<file path="config.mk">
export PLATFORM = ihp-sg13g2
export DESIGN_NAME = usb_phy_io
export DESIGN_NICKNAME = d
export VERILOG_FILES = /design/src/rtl/usb_phy_io.sv
export SDC_FILE = /design/constraint.sdc
export NUM_CORES = 1
export LEC_CHECK = 0
export BUFFER_PORTS_ARGS = -buffer_cell sg13g2_buf_2
export CORE_ASPECT_RATIO = 1.2
export CORE_UTILIZATION = 40
export CTS_BUF_LIST = sg13g2_buf_16
export DETAILED_ROUTE_END_ITERATION = 6
export PLACE_DENSITY_LB_ADDON = 0.12
export SLEW_MARGIN = 20
export SYNTH_ARGS = -nofsm -noshare
export SYNTH_HDL_FRONTEND = slang
export SYNTH_SLANG_ARGS = --single-unit
</file>
<file path="constraint.sdc">
create_clock -name clk -period 3.55 [get_ports clk]
set_clock_uncertainty 0.05 [all_clocks]
set_input_delay 0.71 -clock clk [delete_from_list [all_inputs] [get_ports clk]]
set_output_delay 0.71 -clock clk [all_outputs]
set_load 0.05 [all_outputs]
</file>
<file path="src/rtl/usb_phy_io.sv">
// USB pad-side PHY front end: pad synchronisers, glitch filter and line-state decode,
// registered transmit drive, attach pull-ups, and bus-reset / suspend detection.
module usb_phy_io #(
    parameter int LOW_SPEED        = 1,
    parameter int SYNC_STAGES      = 2,
    parameter int FILTER_LEN       = 2,
    parameter int TX_GUARD         = 2,
    parameter int BUS_RESET_CYCLES = 37500,
    parameter int SUSPEND_CYCLES   = 45000
) (
    input  logic clk,
    input  logic rst_n,
    input  logic i_pad_dp,
    input  logic i_pad_dn,
    output logic o_pad_dp,
    output logic o_pad_dn,
    output logic o_pad_oe,
    output logic o_pu_dp,
    output logic o_pu_dn,
    input  logic i_usb_oe,
    input  logic i_usb_j_not_k,
    input  logic i_usb_se0,
    input  logic i_attach,
    output logic o_usb_j_not_k,
    output logic o_usb_se0,
    output logic o_usb_se1,
    output logic o_bus_reset,
    output logic o_suspend
);

    localparam logic LS      = (LOW_SPEED != 0);
    localparam logic IDLE_DN = LS;
    localparam logic IDLE_DP = ~LS;
    localparam int   HL      = (FILTER_LEN > 1) ? FILTER_LEN - 1 : 1;
    localparam int   GW      = (TX_GUARD > 0) ? $clog2(TX_GUARD + 1) : 1;
    localparam int   RW      = $clog2(BUS_RESET_CYCLES + 1);
    localparam int   SW      = $clog2(SUSPEND_CYCLES + 1);
    localparam logic [GW-1:0] GUARD_MAX = GW'(TX_GUARD);
    localparam logic [RW-1:0] RST_MAX   = RW'(BUS_RESET_CYCLES);
    localparam logic [SW-1:0] SUSP_MAX  = SW'(SUSPEND_CYCLES);

    logic [SYNC_STAGES-1:0] sync_dp_q, sync_dn_q;
    logic [HL-1:0]          hist_dp_q, hist_dn_q;
    logic                   sync_dp_s, sync_dn_s, win_eq_s;
    logic                   filt_j_q, filt_se0_q, filt_se1_q;
    logic                   filt_j_d, filt_se0_d, filt_se1_d;
    logic [GW-1:0]          guard_q, guard_d;
    logic                   forced_now_s, forced_nxt_s;
    logic                   pad_oe_q, pad_dp_q, pad_dn_q, pu_dp_q, pu_dn_q, attach_q;
    logic                   pad_dp_d, pad_dn_d;
    logic                   rx_j_q, rx_se0_q, rx_se1_q;
    logic [RW-1:0]          rst_cnt_q, rst_cnt_d;
    logic [SW-1:0]          susp_cnt_q, susp_cnt_d;
    logic                   bus_reset_q, suspend_q;

    assign sync_dp_s    = sync_dp_q[SYNC_STAGES-1];
    assign sync_dn_s    = sync_dn_q[SYNC_STAGES-1];
    assign forced_now_s = pad_oe_q | (guard_q != {GW{1'b0}});
    assign pad_dp_d     = i_usb_se0 ? 1'b0 : (LS ? ~i_usb_j_not_k : i_usb_j_not_k);
    assign pad_dn_d     = i_usb_se0 ? 1'b0 : (LS ? i_usb_j_not_k : ~i_usb_j_not_k);

    // Filter window = current synchroniser output plus FILTER_LEN-1 older samples,
    // so the decoded state lands exactly SYNC_STAGES + FILTER_LEN cycles after a pad change.
    always_comb begin
        win_eq_s = 1'b1;
        for (int i = 0; i < FILTER_LEN - 1; i++) begin
            win_eq_s = win_eq_s & (hist_dp_q[i] == sync_dp_s) & (hist_dn_q[i] == sync_dn_s);
        end
    end

    // Line-state decode; j_not_k keeps its last value across SE0/SE1.
    always_comb begin
        filt_j_d   = filt_j_q;
        filt_se0_d = filt_se0_q;
        filt_se1_d = filt_se1_q;
        if (win_eq_s) begin
            case ({sync_dp_s, sync_dn_s})
                2'b00: begin
                    filt_se0_d = 1'b1;
                    filt_se1_d = 1'b0;
                end
                2'b11: begin
                    filt_se0_d = 1'b0;
                    filt_se1_d = 1'b1;
                end
                default: begin
                    filt_se0_d = 1'b0;
                    filt_se1_d = 1'b0;
                    filt_j_d   = LS ? sync_dn_s : sync_dp_s;
                end
            endcase
        end else begin
            filt_j_d   = filt_j_q;
            filt_se0_d = filt_se0_q;
            filt_se1_d = filt_se1_q;
        end
    end

    // Guard window and the two idle-line counters.
    always_comb begin
        if (pad_oe_q) begin
            guard_d = GUARD_MAX;
        end else if (guard_q != {GW{1'b0}}) begin
            guard_d = guard_q - GW'(1);
        end else begin
            guard_d = {GW{1'b0}};
        end
        forced_nxt_s = i_usb_oe | (guard_d != {GW{1'b0}});

        if (!attach_q || forced_now_s || !rx_se0_q) begin
            rst_cnt_d = {RW{1'b0}};
        end else if (rst_cnt_q != RST_MAX) begin
            rst_cnt_d = rst_cnt_q + RW'(1);
        end else begin
            rst_cnt_d = rst_cnt_q;
        end

        if (!attach_q || forced_now_s || !rx_j_q || rx_se0_q || rx_se1_q) begin
            susp_cnt_d = {SW{1'b0}};
        end else if (susp_cnt_q != SUSP_MAX) begin
            susp_cnt_d = susp_cnt_q + SW'(1);
        end else begin
            susp_cnt_d = susp_cnt_q;
        end
    end

    // Receive-side state: synchronisers, filter history, decoded and guarded outputs.
    always_ff @(posedge clk) begin
        if (!rst_n) begin
            sync_dp_q   <= {SYNC_STAGES{IDLE_DP}};
            sync_dn_q   <= {SYNC_STAGES{IDLE_DN}};
            hist_dp_q   <= {HL{IDLE_DP}};
            hist_dn_q   <= {HL{IDLE_DN}};
            filt_j_q    <= 1'b1;
            filt_se0_q  <= 1'b0;
            filt_se1_q  <= 1'b0;
            guard_q     <= {GW{1'b0}};
            rx_j_q      <= 1'b1;
            rx_se0_q    <= 1'b0;
            rx_se1_q    <= 1'b0;
            rst_cnt_q   <= {RW{1'b0}};
            susp_cnt_q  <= {SW{1'b0}};
            bus_reset_q <= 1'b0;
            suspend_q   <= 1'b0;
        end else begin
            sync_dp_q <= {sync_dp_q[SYNC_STAGES-2:0], i_pad_dp};
            sync_dn_q <= {sync_dn_q[SYNC_STAGES-2:0], i_pad_dn};
            for (int i = HL - 1; i > 0; i--) begin
                hist_dp_q[i] <= hist_dp_q[i-1];
                hist_dn_q[i] <= hist_dn_q[i-1];
            end
            hist_dp_q[0] <= sync_dp_s;
            hist_dn_q[0] <= sync_dn_s;
            filt_j_q     <= filt_j_d;
            filt_se0_q   <= filt_se0_d;
            filt_se1_q   <= filt_se1_d;
            guard_q      <= guard_d;
            rx_j_q       <= forced_nxt_s | filt_j_d;
            rx_se0_q     <= ~forced_nxt_s & filt_se0_d;
            rx_se1_q     <= ~forced_nxt_s & filt_se1_d;
            rst_cnt_q    <= rst_cnt_d;
            susp_cnt_q   <= susp_cnt_d;
            bus_reset_q  <= i_attach & (rst_cnt_d == RST_MAX);
            suspend_q    <= i_attach & (susp_cnt_d == SUSP_MAX);
        end
    end

    // Transmit drive and attach pull-ups, one register stage from the core.
    always_ff @(posedge clk) begin
        if (!rst_n) begin
            pad_oe_q <= 1'b0;
            pad_dp_q <= 1'b0;
            pad_dn_q <= 1'b0;
            pu_dp_q  <= 1'b0;
            pu_dn_q  <= 1'b0;
            attach_q <= 1'b0;
        end else begin
            pad_oe_q <= i_usb_oe;
            pad_dp_q <= pad_dp_d;
            pad_dn_q <= pad_dn_d;
            pu_dp_q  <= i_attach & ~LS;
            pu_dn_q  <= i_attach & LS;
            attach_q <= i_attach;
        end
    end

    assign o_pad_oe      = pad_oe_q;
    assign o_pad_dp      = pad_dp_q;
    assign o_pad_dn      = pad_dn_q;
    assign o_pu_dp       = pu_dp_q;
    assign o_pu_dn       = pu_dn_q;
    assign o_usb_j_not_k = rx_j_q;
    assign o_usb_se0     = rx_se0_q;
    assign o_usb_se1     = rx_se1_q;
    assign o_bus_reset   = bus_reset_q;
    assign o_suspend     = suspend_q;

endmodule

</file>
==> results of run 1 <==
==> registers in the layout, indices dropped and copies added (netlist names) <==
| signal | cells |
|---|---|
| rst_cnt_q | 16 |
| susp_cnt_q | 16 |
| guard_q | 2 |
| sync_dn_q | 2 |
| sync_dp_q | 2 |
| attach_q | 1 |
| filt_j_q | 1 |
| filt_se0_q | 1 |
| filt_se1_q | 1 |
| hist_dn_q | 1 |
| hist_dp_q | 1 |
| o_bus_reset | 1 |
| o_pad_dn | 1 |
| o_pad_dp | 1 |
| o_pad_oe | 1 |
| o_suspend | 1 |
| o_usb_j_not_k | 1 |
| o_usb_se0 | 1 |
| o_usb_se1 | 1 |
==> kinds of logic (layout without fill, tap and decap cells) <==
kind of cell              Yosys count  after routing  share of synthesized area [%]
and+or+nand+nor                   131            131                           26.7
DFF                                52             52                           57.0
xor gates and xnor gates           30             30                           9.74
buffers and inverters              15             44                           2.23
AOI/OAI and AO/OA                  14             14                           3.20
other                               2             53                          0.325
muxes                               2              2                          0.812
==> per-stage QoR <==
stage | hold WS [ps] | total power [mW] | setup slack (ps)
after global placement | 204 | 0.827 | 1800
final | 213 | 1.37 | 1910
after floorplan | 199 | 0.820 | 2060
after global routing | 219 | 1.40 | 1850
after detailed placement | 207 | 0.828 | 1730
after CTS | 215 | 1.38 | 1920
==> power groups by stage <==
| stage | clock [mW] | combinational [mW] | sequential, mW |
|---|---|---|---|
| global placement | 0 | 0.0247 | 0.803 |
| detailed placement | 0 | 0.0248 | 0.803 |
| finish | 0.543 | 0.0252 | 0.797 |
| global route | 0.578 | 0.0289 | 0.797 |
| CTS | 0.562 | 0.0249 | 0.797 |
| floorplan | 0 | 0.0142 | 0.805 |
==> worst max path at each step <==
stage	from	end	slack, ps	cells after the start
after floorplan	rst_n	o_bus_reset	2060	5
after global placement	rst_n	o_bus_reset	1800	6
after detailed placement	rst_n	o_bus_reset	1730	6
after CTS	rst_n	o_bus_reset	1920	6
after global routing	rst_n	o_bus_reset	1850	6
final	rst_n	o_bus_reset	1910	6
==> synth_stat cells (3+ instances only) <==
master    instances  area [um2]
a21oi_1           3        27.2
and2_1           13         118
and3_1            4        50.8
and4_1            5        72.6
buf_1             5        36.3
dfrbpq_1         52        2550
inv_1             9        49.0
nand2_1          13        94.3
nand2b_1          6        54.4
nand3_1          12         109
nand4_1          11         120
nor2_1           42         305
nor2b_1           6        54.4
nor3_1            6        54.4
nor4_1            6        65.3
o21ai_1           6        54.4
xnor2_1          11         160
xor2_1           19         276
==> metal layers <==
metal | track usage, % | wire length [um] | vias up
Metal4 | 0 | 149 | 0
Metal5 | 0 | 0 | -
Metal3 | 6.57 | 2470 | 27
Metal1 | - | - | 977
Metal2 | 13.9 | 3590 | 724
==> cell type report <==
| type | instances | area, um2 |
|---|---|---|
| Multi-Input combinational cell | 177 | 1810 |
| Clock inverter | 4 | 21.8 |
| Inverter | 9 | 49.0 |
| Clock buffer | 9 | 408 |
| Tie cell | 53 | 385 |
| Fill cell | 641 | 5480 |
| Timing Repair Buffer | 22 | 189 |
| Sequential cell | 52 | 2550 |
==> worst max-delay path, cell delays in order <==
cell	delay [ps]
buf_2	90
nand4_1	210
buf_1	170
or2_2	150
mux2_1	130
nor4_2	140
==> results by group, run 1 <==
Status
  • Status: finished clean

Die
  • Core area: 0.0109 mm2
  • Die X-Extent: 132 um
  • Die height: 151 um
  • Initial Util: 41.1%
  • Well-Tap Cells: 0
  • I/O pin count: 18
  • Row Count: 30
  • DIE AREA: 0.0198 mm2

Clocking
  • CTS sink cnt: 52
  • H-tree Lvls: 3
  • Max clock buf depth: 2
  • Number of setup buffers added after CTS: 0
  • Worst-Skew Late Latency: 160 ps
  • Root buffer cell: buf_16
  • Post-CTS sizing: 0
  • Cts hold-fix bufs: 0
  • Worst-path clk slew: 20 ps
  • TritonCTS clock tree: done
  • Num CTS Buffers: 9

STA
  • Period Utilization, post-route: 46.2%
  • Final setup viols: 0
  • Setup TNS: 0 ps
  • Pins over their fanout limit: 0
  • Final hold violation count: 0
  • RSZ-0062 raised after global routing: false
  • Slew HR: 89.0%
  • Worst Tran Pin Value: 276 ps
  • Max-slew violation count: 0
  • Post-layout min period: 1640 ps
  • F_max: 609 MHz

Power and ir drop
  • Clock power share: 39.8%
  • Switching share of total power: 14.1%
  • Combinational power share: 1.8%
  • Maximum VDD drop: 1910 uV
  • Switch Pwr: 193 uW
  • Leakage Power: 363 nW
  • P_int: 1.17 mW
  • Seq pwr share: 58.4%
  • Pwr Density: 252 mW/mm2

Finish
  • Share of cells above drive strength 1: 8.59%
  • Finished Layout Cells: 326
  • Final #Nets: 332
  • Commonest non-fill, non-tap cells in the layout: 52 x dfrbpq_1, 52 x tiehi, 42 x nor2_1, 19 x xor2_1, 16 x buf_2
  • Finished Cell Area: 0.00541 mm2
  • Util after Layout: 49.7%
  • Final antenna diode count: 0
  • Synth-to-Final Area Change: 21.0%

Global routing
  • Grt total ovfl: 0
  • Vias in the first global route: 1774
  • First-pass GRT wire length: 10500 um
  • All-Layer GR Usage: 4.83%
  • Largest net degree at the start of global routing: 9
  • Initial antenna violation count: 0

Critical path
  • Arr. time, crit path: 1620 ps
  • Setup crit end kind: flip-flop
  • Req. time, crit path: 3520 ps
  • Reg-to-reg startpoint: susp_cnt_q[0]
  • Setup slack, reg-to-reg: 2030 ps
  • Worst setup SP type: primary input
  • CP Max Fanout: 7
  • Crit Path Category: in -> reg
  • Reg2Reg Depth: 6
  • Reg-to-reg endpoint: o_suspend

Job
  • MaxCap Viol Count: 0

Detailed routing
  • Via count: 1728
  • DRT Pass-1 Iters: 4
  • WL/cell: 19.0 um
  • Post-route ant nets: 0
  • Remaining design rule violation count: 0
  • DRT iter0 DRCs: 75
  • Drt total wl: 6210 um
  • Via density: 5.30

Placement
  • Port Buf Inserts: 16
  • DP Cell Count: 313
  • HPWL after detailed placement: 4500 um
  • Placed inst area: 0.00498 mm2
  • Gp weighted congestion: 0.452

Logic synthesis
  • Seq/Total Area, Yosys: 57.0%
  • Synth warn: 1
  • Mapped Area: 0.00447 mm2
  • Syn Area/Cell: 18.2 um2
  • Synth Flop Type: dfrbpq_1
  • Cells after synthesis: 246
  • Distinct cells, synth: 31
  • FF+latch count, synth: 52

Min path
  • Min-Delay Endpoint: sync_dn_q[1]
  • Hold Crit Class: reg -> reg
  • WHS Path Cells: 1
  • Hold path startpoint: sync_dn_q[0]
Power figures use the tool's default switching activity.
==> run 2: changes to the inputs <==
==> constraint.sdc (replaced) <==
create_clock -name clk -period 1.7 [get_ports clk]
set_clock_uncertainty 0.05 [all_clocks]
set_input_delay 0.34 -clock clk [delete_from_list [all_inputs] [get_ports clk]]
set_output_delay 0.34 -clock clk [all_outputs]
set_load 0.05 [all_outputs]
==> run 2 against run 1 <==
- sequential power grew 110%
- combinational power grew 110%
- worst hold slack lost 6.0 ps
- final cell count grew 0.31%
- design area grew 0.13%
- clock-buffer cell count is the same
- critical path depth shrank 1
- global-route usage shrank 0.16 points
- flip-flop and latch count is the same
- critical path type is now reg -> reg
- critical endpoint unchanged
- largest power group unchanged
==> results by group, run 2 (same netlist as run 1, synthesis figures left out) <==
Status
  • Status: finished clean (unchanged)

Clocking
  • Post-CTS sizing: 0 (unchanged)
  • Worst-path clk slew: 20 ps (about the same)
  • Number of setup buffers added after CTS: 0 (unchanged)
  • Worst-Skew Late Latency: 160 ps (about the same)
  • Num CTS Buffers: 9 (unchanged)
  • CTS sink cnt: 52 (unchanged)
  • H-tree Lvls: 3 (unchanged)
  • Root buffer cell: buf_16 (unchanged)
  • Max clock buf depth: 2 (unchanged)
  • TritonCTS clock tree: done (unchanged)
  • Cts hold-fix bufs: 0 (unchanged)

Job
  • MaxCap Viol Count: 0 (unchanged)

Die
  • Initial Util: 41.1% (unchanged)
  • Row Count: 30 (unchanged)
  • Well-Tap Cells: 0 (unchanged)
  • Die height: 151 um (unchanged)
  • Core area: 0.0109 mm2 (unchanged)
  • Die X-Extent: 132 um (unchanged)
  • DIE AREA: 0.0198 mm2 (unchanged)
  • I/O pin count: 18 (unchanged)

STA
  • RSZ-0062 raised after global routing: false (unchanged)
  • Worst Tran Pin Value: 259 ps (was 276 ps)
  • F_max: 706 MHz
  • Final hold violation count: 0 (unchanged)
  • Max-slew violation count: 0 (unchanged)
  • Final worst slack: 283 ps (was 1910 ps)
  • Slew HR: 89.7% (was 89.0%)
  • Post-layout min period: 1420 ps
  • Pins over their fanout limit: 0 (unchanged)
  • Period Utilization, post-route: 83.4%
  • Final setup viols: 0 (unchanged)
  • Setup TNS: 0 ps (unchanged)

Power and ir drop
  • Maximum VDD drop: 4540 uV (was 1910 uV)
  • Pwr Density: 526 mW/mm2 (was 252 mW/mm2)
  • Leakage Power: 366 nW (was 363 nW)

Critical path
  • CP Max Fanout: 8 (was 7)
  • Req. time, crit path: 1680 ps (was 3520 ps)
  • Setup crit end kind: flip-flop (unchanged)
  • Crit Path Category: reg -> reg (was in -> reg)
  • Reg-to-reg startpoint: rst_cnt_q[2] (was susp_cnt_q[0])
  • Worst setup SP type: flip-flop (was primary input)
  • Arr. time, crit path: 1390 ps (was 1620 ps)
  • Setup slack, reg-to-reg: 280 ps (was 2030 ps)
  • Reg-to-reg endpoint: o_bus_reset (was o_suspend)
  • Reg2Reg Depth: 5 (was 6)

Finish
  • Final #Nets: 333 (was 332)
  • Regs by FF count: rst_cnt_q x16, susp_cnt_q x16 (unchanged)
  • Finished Layout Cells: 327 (was 326)
  • Layout fillers: 622 (was 641)
  • Final antenna diode count: 0 (unchanged)
  • Synth-to-Final Area Change: 21.1% (was 21.0%)
  • Commonest non-fill, non-tap cells in the layout: 52 x dfrbpq_1, 52 x tiehi, 42 x nor2_1, 19 x xor2_1, 16 x buf_2 (unchanged)
  • Share of cells above drive strength 1: 8.56% (was 8.59%)

Detailed routing
  • DRT Pass-1 Iters: 4 (unchanged)
  • Drt total wl: 6080 um (was 6210 um)
  • Remaining design rule violation count: 0 (unchanged)
  • WL/cell: 18.6 um (was 19.0 um)
  • Via count: 1653 (was 1728)
  • Via density: 5.06 (was 5.30)
  • DRT iter0 DRCs: 87 (was 75)
  • Post-route ant nets: 0 (unchanged)

Global routing
  • Initial antenna violation count: 0 (unchanged)
  • GR Layer Usage Metal4: 0% (unchanged)
  • Grt Metal3 use: 6.32% (was 6.57%)
  • Grt Metal2 use: 13.5% (was 13.9%)
  • Grt total ovfl: 0 (unchanged)
  • First-pass GRT wire length: 10100 um (was 10500 um)
  • GRT busiest layer: Metal2 (unchanged)
  • All-Layer GR Usage: 4.68% (was 4.83%)
  • Vias in the first global route: 1726 (was 1774)
  • Largest net degree at the start of global routing: 9 (unchanged)

Placement
  • DP Cell Count: 314 (was 313)
  • HPWL after detailed placement: 4640 um (was 4500 um)
  • Pre-CTS WS: 298 ps (was 1730 ps)
  • Gp weighted congestion: 0.452 (about the same)
  • Port Buf Inserts: 16 (unchanged)

Min path
  • Min-Delay Endpoint: sync_dp_q[1] (was sync_dn_q[1])
  • Hold Crit Class: reg -> reg (unchanged)
  • WHS Path Cells: 1 (unchanged)
  • Hold path startpoint: sync_dp_q[0] (was sync_dn_q[0])
-- run 2: cell count changes in the layout (fill, tap and decap cells not counted) --
cell / change
buf_1: +1
-- run 2: metal layers --
metal   routed length (um)  share of wire, %
Metal3                2330                38
Metal4                  46              0.76
Metal2                3700                61
Metal5                   0                 0
-- run 2: power by group --
group | internal [mW] | switching (mW)
Clock | 0.776 | 0.356
Sequential | 1.66 | 0.00623
Combinational | 0.0148 | 0.0378
Total | 2.45 | 0.400
-- run 2: how the worst max path moves through the flow --
stage	start	to	slack (ps)	cells past startpoint
6_report	rst_cnt_q[2]	o_bus_reset	280	5
5_1_grt	rst_cnt_q[2]	o_bus_reset	180	5
4_1_cts	rst_cnt_q[2]	o_bus_reset	280	5
3_5_place_dp	rst_cnt_q[2]	o_bus_reset	300	5
3_3_place_gp	rst_cnt_q[2]	o_bus_reset	340	5
2_1_floorplan	attach_q	o_bus_reset	380	6
-- run 2: layout make-up --
type | instances | area, um2 | area share [%]
Inverter | 9 | 49.0 | 0.905
Sequential cell | 52 | 2550 | 47.0
Clock inverter | 4 | 21.8 | 0.402
Tie cell | 53 | 385 | 7.10
Clock buffer | 9 | 408 | 7.54
Timing Repair Buffer | 23 | 196 | 3.62
Multi-Input combinational cell | 177 | 1810 | 33.4
-- run 2: critical path, cell delays in order, from the launching register on --
cell      delay, ps
dfrbpq_1        230
nand4_1         260
nor3_2          280
and2_1          150
mux2_1          170
nor4_2          130
-- run 2: through the flow --
step	util, %	hold slack [ps]	power, mW	instance area (um2)
floorplan	-	199	1.71	4840
global placement	45.8	209	1.73	4990
detailed placement	45.8	205	1.73	4990
CTS	49.8	209	2.88	5420
global route	49.8	222	2.93	5420
finish	49.8	207	2.85	5420
==> run 3: changes to the inputs <==
==> constraint.sdc (replaced) <==
create_clock -name clk -period 1.43 [get_ports clk]
set_clock_uncertainty 0.05 [all_clocks]
set_input_delay 0.286 -clock clk [delete_from_list [all_inputs] [get_ports clk]]
set_output_delay 0.286 -clock clk [all_outputs]
set_load 0.05 [all_outputs]
==> run 3 against run 2 <==
- wire length is 3.1% higher
- critical path depth grew 1
- largest power group unchanged
- first-iteration DRC count is 4.6% higher
- worst setup slack worse by 140 ps
- largest cell class unchanged
==> results by group, run 3 (same netlist as run 1, synthesis figures left out) <==
STA
  • Pins over their fanout limit: 0 (unchanged)
  • Slew HR: 90.9% (was 89.7%)
  • Setup TNS: 0 ps (unchanged)
  • F_max: 777 MHz (was 706 MHz)
  • Period Utilization, post-route: 90.0% (was 83.4%)
  • Worst Tran Pin Value: 227 ps (was 259 ps)
  • Final hold violation count: 0 (unchanged)
  • Worst hold slack: 198 ps (was 207 ps)
  • RSZ-0062 raised after global routing: false (unchanged)
  • Final setup viols: 0 (unchanged)
  • Post-layout min period: 1290 ps (was 1420 ps)
  • Max-slew violation count: 0 (unchanged)

Detailed routing
  • Post-route ant nets: 0 (unchanged)
  • Via count: 1788 (was 1653)
  • WL/cell: 18.6 um (about the same)
  • DRT iter0 DRCs: 91 (was 87)
  • DRT Pass-1 Iters: 4 (unchanged)
  • Metal2 WL: 3770 um (was 3700 um)
  • Via density: 5.31 (was 5.06)
  • Metal3 wire length: 2460 um (was 2330 um)
  • Drt total wl: 6270 um (was 6080 um)
  • Metal4 wire len: 39 um (was 46 um)
  • Remaining design rule violation count: 0 (unchanged)

Global routing
  • First-pass GRT wire length: 10400 um (was 10100 um)
  • Initial antenna violation count: 0 (unchanged)
  • Grt total ovfl: 0 (unchanged)
  • Largest net degree at the start of global routing: 9 (unchanged)
  • All-Layer GR Usage: 4.87% (was 4.68%)
  • Vias in the first global route: 1784 (was 1726)

Die
  • DIE AREA: 0.0198 mm2 (unchanged)
  • Row Count: 30 (unchanged)
  • Well-Tap Cells: 0 (unchanged)
  • Die X-Extent: 132 um (unchanged)
  • Die height: 151 um (unchanged)
  • Core area: 0.0109 mm2 (unchanged)
  • I/O pin count: 18 (unchanged)
  • Initial Util: 41.1% (unchanged)

Clocking
  • Max clock buf depth: 2 (unchanged)
  • Number of setup buffers added after CTS: 0 (unchanged)
  • H-tree Lvls: 3 (unchanged)
  • Cts hold-fix bufs: 0 (unchanged)
  • Worst-path clk slew: 20 ps (about the same)
  • Root buffer cell: buf_16 (unchanged)
  • TritonCTS clock tree: done (unchanged)
  • Post-CTS sizing: 0 (unchanged)
  • Worst-Skew Late Latency: 160 ps (about the same)
  • CTS sink cnt: 52 (unchanged)
  • Num CTS Buffers: 9 (unchanged)

Critical path
  • Crit Path Category: reg -> reg (unchanged)
  • Worst setup SP type: flip-flop (unchanged)
  • Reg-to-reg startpoint: susp_cnt_q[0] (was rst_cnt_q[2])
  • Setup slack, reg-to-reg: 140 ps (was 280 ps)
  • CP Max Fanout: 8 (unchanged)
  • Setup crit end kind: flip-flop (unchanged)
  • Arr. time, crit path: 1280 ps (was 1390 ps)
  • Reg-to-reg endpoint: susp_cnt_q[11] (was o_bus_reset)
  • Req. time, crit path: 1420 ps (was 1680 ps)
  • Reg2Reg Depth: 6 (was 5)

Power and ir drop
  • P_int: 2.91 mW (was 2.45 mW)
  • Seq pwr share: 58.2% (was 58.4%)
  • Switch Pwr: 486 uW (was 400 uW)
  • Maximum VDD drop: 5740 uV (was 4540 uV)
  • Combinational power share: 1.9% (was 1.8%)
  • Leakage Power: 361 nW (was 366 nW)
  • Pwr Density: 619 mW/mm2 (was 526 mW/mm2)
  • Clock power share: 39.9% (was 39.8%)
  • Switching share of total power: 14.3% (was 14.1%)

Finish
  • Regs by FF count: rst_cnt_q x16, susp_cnt_q x16 (unchanged)
  • Share of cells above drive strength 1: 8.31% (was 8.56%)
  • Synth-to-Final Area Change: 22.8% (was 21.1%)
  • Layout fillers: 625 (was 622)
  • Final antenna diode count: 0 (unchanged)
  • Final #Nets: 343 (was 333)
  • Commonest non-fill, non-tap cells in the layout: 52 x dfrbpq_1, 52 x tiehi, 42 x nor2_1, 19 x xor2_1, 17 x buf_1 (was 52 x dfrbpq_1, 52 x tiehi, 42 x nor2_1, 19 x xor2_1, 16 x buf_2)
  • Util after Layout: 50.4% (was 49.8%)
  • Finished Layout Cells: 337 (was 327)

Min path
  • Hold Crit Class: in -> reg (was reg -> reg)
  • Hold path startpoint: i_usb_se0 (was sync_dp_q[0])
  • Min-Delay Endpoint: o_pad_dn (was sync_dp_q[1])
  • WHS Path Cells: 2 (was 1)

Placement
  • HPWL after detailed placement: 4700 um (was 4640 um)
  • Gp weighted congestion: 0.453 (was 0.452)
  • DP Cell Count: 324 (was 314)
  • Port Buf Inserts: 16 (unchanged)

Status
  • Status: finished clean (unchanged)

Job
  • MaxCap Viol Count: 0 (unchanged)
[run 3: per-stage QoR]
stage               setup WS [ps]  total power, mW  area [um2]
finish                        143             3.40        5490
global route                 25.2             3.49        5490
CTS                           136             3.43        5490
detailed placement            152             2.06        5060
global placement              174             2.05        5060
floorplan                     109             2.03        4840
[run 3: worst max path at each step]
stage | from | endpoint | slack, ps | cells past startpoint
global route | o_pad_oe | susp_cnt_q[7] | 30 | 5
finish | susp_cnt_q[0] | susp_cnt_q[11] | 140 | 6
detailed placement | susp_cnt_q[0] | susp_cnt_q[11] | 150 | 6
CTS | susp_cnt_q[0] | susp_cnt_q[11] | 140 | 6
floorplan | attach_q | o_bus_reset | 110 | 6
global placement | susp_cnt_q[0] | susp_cnt_q[9] | 170 | 6
[run 3: per-layer routing]
metal	vias to the layer above	part of all wire, %	global-route usage [%]
Metal3	14	39	6.74
Metal1	1003	-	-
Metal4	0	0.62	0
Metal2	771	60	13.8
Metal5	-	0	0
[run 3: critical path, cell delays in order, from the launching register on]
cell	delay, ps
dfrbpq_1	230
and4_1	220
and3_1	170
buf_1	160
nand4_1	160
xor2_1	120
nor2_1	50
[run 3: power groups by stage]
stage                     clock (mW)  combinational, mW  sequential, mW
final                           1.36             0.0638            1.98
after global routing            1.44             0.0727            1.98
after CTS                       1.39             0.0633            1.98
after detailed placement           0             0.0631            1.99
after global placement             0             0.0625            1.99
after floorplan                    0             0.0353            2.00
[run 3: cell type report]
type / count / area [um2] / area share [%]
Clock buffer: 9 / 408 / 7.44
Multi-Input combinational cell: 177 / 1810 / 33.0
Timing Repair Buffer: 33 / 269 / 4.89
Clock inverter: 4 / 21.8 / 0.397
Tie cell: 53 / 385 / 7.01
Sequential cell: 52 / 2550 / 46.4
Inverter: 9 / 49.0 / 0.893
